### src/rtl/pending_encoder8_3_if.sv
// Handshake bundle for pending_encoder8_3: request lines in, encoded index out.
// master = request source / consumer side, slave = the encoder itself.
interface pending_encoder8_3_if #(
    parameter int N_IN   = 8,
    parameter int CODE_W = 3
);
    logic [N_IN-1:0]   in;
    logic              enable;
    logic              ready;
    logic              valid;
    logic [CODE_W-1:0] code;
    logic [CODE_W:0]   pend_count;
    logic              overflow;

    modport master (
        output in, enable, ready,
        input  valid, code, pend_count, overflow
    );

    modport slave (
        input  in, enable, ready,
        output valid, code, pend_count, overflow
    );
endinterface

### src/rtl/pending_encoder8_3.sv
// pending_encoder8_3: latches request lines into a sticky pending register and
// hands out one encoded index per valid/ready handshake.
// Optional macro ROUND_ROBIN_EN: rotating-start search instead of fixed
// highest-index priority (adds a ptr register).
module pending_encoder8_3 #(
    parameter int N_IN   = 8,
    parameter int CODE_W = 3
) (
    input  logic                 clk,
    input  logic                 rst,
    pending_encoder8_3_if.slave  bus
);

    logic [N_IN-1:0]   pending;
    logic              overflow_q;
    logic [CODE_W-1:0] sel;
    logic [CODE_W:0]   cnt;
    logic              valid_w;
    logic              pop;
    logic [N_IN-1:0]   clr;
    logic [N_IN-1:0]   set;

`ifdef ROUND_ROBIN_EN
    logic [CODE_W-1:0] ptr;
    logic [CODE_W-1:0] idx;
    logic              found;

    // Search from ptr upwards with wrap; first pending line wins.
    always_comb begin
        sel   = '0;
        idx   = '0;
        found = 1'b0;
        for (int unsigned k = 0; k < N_IN; k++) begin
            idx = ptr + CODE_W'(k);
            if (!found && pending[idx]) begin
                sel   = idx;
                found = 1'b1;
            end
        end
    end
`else
    // Fixed priority: ascending scan, so the highest pending index is kept.
    always_comb begin
        sel = '0;
        for (int unsigned k = 0; k < N_IN; k++) begin
            if (pending[k]) begin
                sel = CODE_W'(k);
            end
        end
    end
`endif

    // Population count of the pending register.
    always_comb begin
        cnt = '0;
        for (int unsigned k = 0; k < N_IN; k++) begin
            cnt = cnt + (CODE_W+1)'(pending[k]);
        end
    end

    // Pop/clear and new-request masks for the next-state update.
    always_comb begin
        valid_w = |pending;
        pop     = valid_w & bus.ready;
        clr     = pop ? (N_IN'(1) << sel) : '0;
        set     = bus.enable ? bus.in : '0;
    end

    // Pending/overflow state; a set on a line being cleared wins and is not
    // an overflow.
    always_ff @(posedge clk) begin
        if (rst) begin
            pending    <= '0;
            overflow_q <= 1'b0;
        end else begin
            pending <= (pending & ~clr) | set;
            if (|(set & pending & ~clr)) begin
                overflow_q <= 1'b1;
            end
        end
    end

`ifdef ROUND_ROBIN_EN
    // Advance the search start past the line just served.
    always_ff @(posedge clk) begin
        if (rst) begin
            ptr <= '0;
        end else if (pop) begin
            ptr <= sel + CODE_W'(1);
        end
    end
`endif

    assign bus.valid      = valid_w;
    assign bus.code       = sel;
    assign bus.pend_count = cnt;
    assign bus.overflow   = overflow_q;

endmodule

### src/flat_wrapper.sv
// flat-port wrapper written by rule: the top's interface ports become plain ports
module pending_encoder8_3_flat 
#(
    parameter int N_IN   = 8,
    parameter int CODE_W = 3
)
  (clk, rst, bus_in, bus_enable, bus_ready, bus_valid, bus_code, bus_pend_count, bus_overflow);
  pending_encoder8_3_if #(.N_IN(N_IN), .CODE_W(CODE_W)) bus_i ();
  input  logic clk;
  input  logic rst;
  input wire logic [$bits(bus_i.in)-1:0] bus_in;
  input wire logic [$bits(bus_i.enable)-1:0] bus_enable;
  input wire logic [$bits(bus_i.ready)-1:0] bus_ready;
  output wire logic [$bits(bus_i.valid)-1:0] bus_valid;
  output wire logic [$bits(bus_i.code)-1:0] bus_code;
  output wire logic [$bits(bus_i.pend_count)-1:0] bus_pend_count;
  output wire logic [$bits(bus_i.overflow)-1:0] bus_overflow;
  assign bus_i.in = bus_in;
  assign bus_i.enable = bus_enable;
  assign bus_i.ready = bus_ready;
  assign bus_valid = bus_i.valid;
  assign bus_code = bus_i.code;
  assign bus_pend_count = bus_i.pend_count;
  assign bus_overflow = bus_i.overflow;
  pending_encoder8_3 #(.N_IN(N_IN), .CODE_W(CODE_W)) u_core (.clk(clk), .rst(rst), .bus(bus_i));
endmodule
### config.mk
export PLATFORM = asap7
export DESIGN_NAME = pending_encoder8_3_flat
export DESIGN_NICKNAME = d
export VERILOG_FILES = /design/src/rtl/pending_encoder8_3_if.sv /design/src/rtl/pending_encoder8_3.sv /design/src/flat_wrapper.sv
export SDC_FILE = /design/constraint.sdc
export NUM_CORES = 1
export LEC_CHECK = 0
export ABC_AREA = 1
export BUFFER_PORTS_ARGS = -buffer_cell BUFx2_ASAP7_75t_R
export CAP_MARGIN = 20
export CORE_UTILIZATION = 45
export CORNER = WC
export DETAILED_ROUTE_END_ITERATION = 10
export GPL_TIMING_DRIVEN = 0
export PLACE_DENSITY_LB_ADDON = 0.3
export SYNTH_ARGS = -nofsm -noshare
export SYNTH_HDL_FRONTEND = slang
export SYNTH_SLANG_ARGS = --single-unit
export TNS_END_PERCENT = 10
### constraint.sdc
# times in ps, capacitances in fF
create_clock -name clk -period 779 [get_ports clk]
set_input_delay 77.9 -clock clk [delete_from_list [all_inputs] [get_ports clk]]
set_output_delay 77.9 -clock clk [all_outputs]
set_load 2 [all_outputs]
==> out/qor.txt, run 1 <==
cell mode on critical path: FAx1
top cell type's share of synthesized area: 24.19%
Max stage delay on crit path: 111 ps
Routed WL: 175 um
port bufs: 18
number of global-route vias before repair: 790
M4 usage: 2.144%
CTS Buf Count: 3
highest clock rate: 1.386 GHz
die height: 6.909 um
R2R Path End: u_core.bus.overflow
die span in x: 6.909 um
Slew @ Worst Pin: 115.0 ps
most frequent cell after synthesis: NAND2x1
overflow left after global routing: 0
syn_area_per_cell: 0.1166 um2
Post-synth top cells: NAND2x1 (14), INVx1 (13), AOI21x1 (12), NOR2x1 (10), DFFHQNx1 (9)
TritonRoute pass-1 iters: 2
setup_tns: 0 ps
Critical Path AT: 644 ps
largest net degree at the start of global routing: 9
M2 Usage GRT: 10.48%
Req. time, crit path: 701 ps
# IOs: 21
CTS tree: done
# resized after CTS: 0
Gate power share: 45.5%
CP bufs+invs: 3
CP top delay family: adder cells
core area: 22.31 um2
Seq. cell area: 2.624 um2
final worst setup slack: 57.34 ps
Slew headroom: 64.07%
flop-to-flop setup slack: 378 ps
outcome: finished clean
via/cell ratio: 5.020
prevailing post-synth register cell: DFFHQNx1
Period Utilization, post-route: 92.64%
Final Max Tran Viols: 0
GRT Total Usage: 5.265%
Clk Latency, worst-skew pair: 57 ps
critical path, cell by cell: AND2x2 -> NOR2x1 -> FAx1 -> INVx1 -> FAx1 -> FAx1 -> INVx1 -> FAx1 -> XOR2x2 -> BUFx2
Clk pwr share: 20.2%
DP Worst Slack: 116.9 ps
ANT nets after route: 0
Netlist cell types: 20
H-tree Lvls: 1
LEAKAGE: 138.1 nW
Setup crit end kind: primary output
Area Overhead vs Synth: 23.92%
clock skew: 4.524 ps
Synth Warn #: 1
top cells by area, synth: DFFHQNx1 (24%), AOI21x1 (13%), NAND2x1 (11%), NOR2x1 (8.1%), FAx1 (7.5%)
P_sw: 14.52 uW
multi-input logic area: 7.188 um2
Setup CP Type: register to primary output
leading area contributor after synthesis: DFFHQNx1
gp weighted congestion: 0.4730
internal power: 23.26 uW
crit-path max FO: 4
Crit Reg-Reg Startpoint: u_core.pending[5]
placed instance area: 13.15 um2
min-delay src: rst
Starting Density: 48.63%
Final HPWL DP: 166.9 um
setup bufs post-CTS: 0
ANT cells: 0
Design Power: 37.91 uW
Worst Hold Depth: 2
clk root buf: BUFx2
clock slew at reported path FFs: 28 ps
first-pass GRT wire length: 319 um
finished layout cell area: 13.44 um2
clk sinks: 9
# DRC: 0
wire per inst: 1.174 um
R2R depth: 9
syn nets: 109
Max clock buf depth: 2
Max VDD drop: 0.0008355 V
Initial DRC Count: 8
share of cells above drive strength 1: 34.78%
HP Class: input port to register
die area: 47.73 um2
nets: 132
GR Util M3: 10.14%
Synth async-reset ratio: 0%
flops & latches, synth: 9
Final Critical Period: 721.7 ps
Worst Hold Path EP: u_core.bus.overflow
Power per Cell Area: 2820 nW/um2
# rows: 17
Fin Hold WS: 53.16 ps
final setup fails: 0
register area share after synthesis: 24.19%
RSZ-0062 raised after global routing: no
hold_buf cts: 0
Seq pwr share: 34.3%
Most Crowded Layer GR: M2
total number of vias: 748
crit start category: register
Mapped Cells: 93
Mapped Area: 10.85 um2
CP max-delay cell: FAx1
Max-cap violations: 0
Fin. Hold Viols: 0
fill count: 131
Net Sw Frac: 38.29%
==> worst max path at each step <==
stage	startpoint	end	slack, ps	depth (start not counted)
floorplan	u_core.pending[1]	bus_pend_count[1]	168	8
global placement	u_core.pending[1]	bus_pend_count[2]	125	10
detailed placement	u_core.pending[1]	bus_pend_count[2]	117	10
CTS	u_core.pending[1]	bus_pend_count[2]	50	10
global route	u_core.pending[1]	bus_pend_count[2]	15	10
finish	u_core.pending[1]	bus_pend_count[2]	57	10
==> through the flow <==
step	cells	util, %
3_3_place_gp	145	58.95
5_1_grt	149	60.26
2_1_floorplan	93	-
6_report	149	60.26
4_1_cts	149	60.26
3_5_place_dp	145	58.95
==> kinds of logic after synthesis <==
group / count (synthesis) / synth area share, %
xor gates and xnor gates: 3 / 4.435
buffers and inverters: 19 / 9.543
AOI/OAI and AO/OA: 24 / 25.00
and+or+nand+nor: 34 / 29.30
DFF: 9 / 24.19
adders and majority gates: 4 / 7.527
==> sequential cells by signal (all words and copies together), names as in the netlist <==
name / count
u_core.bus.overflow: 1
u_core.pending: 8
==> final cells by class <==
| type | count | area share, % |
|---|---|---|
| Multi-Input combinational cell | 65 | 53.47 |
| Tap cell | 34 | 7.375 |
| Inverter | 17 | 6.616 |
| Timing Repair Buffer | 18 | 9.761 |
| Buffer | 2 | 1.085 |
| Clock buffer | 4 | 2.169 |
| Sequential cell | 9 | 19.52 |
==> layer usage <==
| layer | vias to the layer above | wire [um] |
|---|---|---|
| M7 | - | 0 |
| M6 | 0 | 0 |
| M5 | 0 | 9 |
| M4 | 11 | 10 |
| M3 | 26 | 87 |
| M2 | 387 | 67 |
| M1 | 324 | - |
==> power by group through the flow <==
stage | registers, mW | logic (mW) | clock network, mW
floorplan | 0.0132 | 0.0135 | 0
global placement | 0.0133 | 0.0173 | 0
detailed placement | 0.0134 | 0.0175 | 0
CTS | 0.0130 | 0.0175 | 0.00773
global route | 0.0131 | 0.0183 | 0.00826
finish | 0.0130 | 0.0173 | 0.00764
==> cells in the final DEF (no fill, tap or decap), types with 2 or more instances in the layout <==
| cell type | n |
|---|---|
| BUFx2 | 24 |
| INVx2 | 2 |
| AND3x1 | 2 |
| AND2x2 | 4 |
| NAND2x1 | 14 |
| AOI21x1 | 12 |
| INVx1 | 13 |
| DFFHQNx1 | 9 |
| NOR2x1 | 10 |
| OAI21x1 | 7 |
| OA21x2 | 4 |
| FAx1 | 4 |
| XOR2x2 | 3 |
Note: power is estimated with default switching activity, not from simulation.
==> inputs of run 2 (changes only) <==
--- a/config.mk
+++ b/config.mk
@@ -8,7 +8,9 @@
 export ABC_AREA = 1
 export BUFFER_PORTS_ARGS = -buffer_cell BUFx2_ASAP7_75t_R
 export CAP_MARGIN = 20
-export CORE_UTILIZATION = 45
+export CELL_PAD_IN_SITES_DETAIL_PLACEMENT = 0
+export CELL_PAD_IN_SITES_GLOBAL_PLACEMENT = 1
+export CORE_UTILIZATION = 40
 export CORNER = WC
 export DETAILED_ROUTE_END_ITERATION = 10
 export GPL_TIMING_DRIVEN = 0
==> run 2 against run 1 <==
Compared with the run above: first-iteration DRC count grew to 3.8 times the previous value; via count grew 1.7%; combinational power about the same; sequential cell count is the same; core utilization down 6.1 points; sequential share of layout area down 0.084 points; wire length rose by 1.1%; worst hold slack better by 1.3 ps; register-to-register slack worse by 2 ps.
==> out/qor.txt, run 2 (synthesized netlist as in run 1, its figures left out) <==
clk root buf: BUFx2
largest net degree at the start of global routing: 9
R2R depth: 9
number of global-route vias before repair: 749
Setup crit end kind: primary output
Worst Hold Path EP: u_core.bus.overflow
Most flops, register: u_core.pending
GRT Total Usage: 4.844%
outcome: finished clean
highest clock rate: 1.381 GHz
Power per Cell Area: 2812 nW/um2
# IOs: 21
min-delay src: rst
clock slew at reported path FFs: 28 ps
ANT nets after route: 0
RSZ-0062 raised after global routing: no
die height: 7.207 um
first-pass GRT wire length: 313 um
share of cells above drive strength 1: 34.78%
Slew @ Worst Pin: 114.7 ps
Max stage delay on crit path: 111 ps
Crit Reg-Reg Startpoint: u_core.pending[5]
port bufs: 18
Clk Latency, worst-skew pair: 56 ps
Max-cap violations: 0
wire per inst: 1.172 um
clk sinks: 9
critical path, cell by cell: AND2x2 -> NOR2x1 -> FAx1 -> INVx1 -> FAx1 -> FAx1 -> INVx1 -> FAx1 -> XOR2x2 -> BUFx2
H-tree Lvls: 1
CP top delay family: adder cells
M3 WL: 82 um
Max VDD drop: 0.001044 V
# DRC: 0
most frequent cells in the layout: BUFx2 (24), NAND2x1 (14), INVx1 (13)
die area: 51.94 um2
Routed WL: 177 um
cell mode on critical path: FAx1
WL M4: 14 um
final setup fails: 0
ANT cells: 0
CTS Buf Count: 3
HP Class: input port to register
CP bufs+invs: 3
Final HPWL DP: 164.6 um
Setup CP Type: register to primary output
Starting Density: 43.51%
fill count: 149
nets: 132
CTS tree: done
Worst Hold Depth: 2
Req. time, crit path: 701 ps
Final Critical Period: 723.9 ps
crit-path max FO: 4
clock skew: 3.912 ps
# resized after CTS: 0
M2 wire length: 72 um
flop-to-flop setup slack: 376 ps
setup_tns: 0 ps
Final Max Tran Viols: 0
gp weighted congestion: 0.4707
hold_buf cts: 0
Max clock buf depth: 2
core area: 24.93 um2
DR top layer: M5
Slew headroom: 64.15%
TritonRoute pass-1 iters: 2
Critical Path AT: 646 ps
CP max-delay cell: FAx1
max FFs per register: 8
Period Utilization, post-route: 92.92%
Area Overhead vs Synth: 24.46%
overflow left after global routing: 0
LEAKAGE: 138.1 nW
most common cell after layout, fill and taps aside: BUFx2
die span in x: 7.207 um
Fin. Hold Viols: 0
crit start category: register
# rows: 18
setup bufs post-CTS: 0
Initial DRC Count: 30
via/cell ratio: 5.040
R2R Path End: u_core.bus.overflow
total number of vias: 761
Fin Hold WS: 54.49 ps
CP startpoint: u_core.pending[1]
[run 2: routing by layer]
| layer | vias to the layer above | GRT usage [%] |
|---|---|---|
| M1 | 324 | - |
| M7 | - | 0 |
| M3 | 30 | 8.807 |
| M6 | 0 | 0 |
| M2 | 394 | 10.48 |
| M5 | 0 | 2.764 |
| M4 | 13 | 1.885 |
[run 2: area by class of cell]
cell class                 instances  area, um2  area share [%]
clock buffer                       4     0.2916           2.160
tap                               36      1.050           7.775
timing repair buffer              18      1.312           9.719
inverter                          17     0.8894           6.587
buffer                             2     0.1458           1.080
sequential                         9      2.624           19.44
multi-input combinational         65      7.188           53.24
[run 2: worst max path at each step]
stage | end | slack [ps] | cells past startpoint
floorplan | bus_pend_count[1] | 168 | 8
global placement | bus_pend_count[2] | 125 | 10
detailed placement | bus_pend_count[2] | 118 | 10
CTS | bus_pend_count[2] | 51 | 10
global route | bus_pend_count[2] | 20 | 10
finish | bus_pend_count[2] | 55 | 10
[run 2: where the power goes]
part / internal [mW] / switching (mW)
Clock: 0.00403 / 0.00363
Combinational: 0.00744 / 0.00975
Sequential: 0.0118 / 0.00119
Total: 0.0233 / 0.0146
[run 2: stage by stage]
step	total power, mW	worst slack (ps)	std cells	instance area (um2)	util (%)
3_3_place_gp	0.03070	125.1	147	13.21	52.98
5_1_grt	0.03962	19.86	151	13.50	54.15
4_1_cts	0.03826	50.76	151	13.50	54.15
2_1_floorplan	0.02676	167.9	93	10.85	-
6_report	0.03797	55.14	151	13.50	54.15
3_5_place_dp	0.03085	117.8	147	13.21	52.98
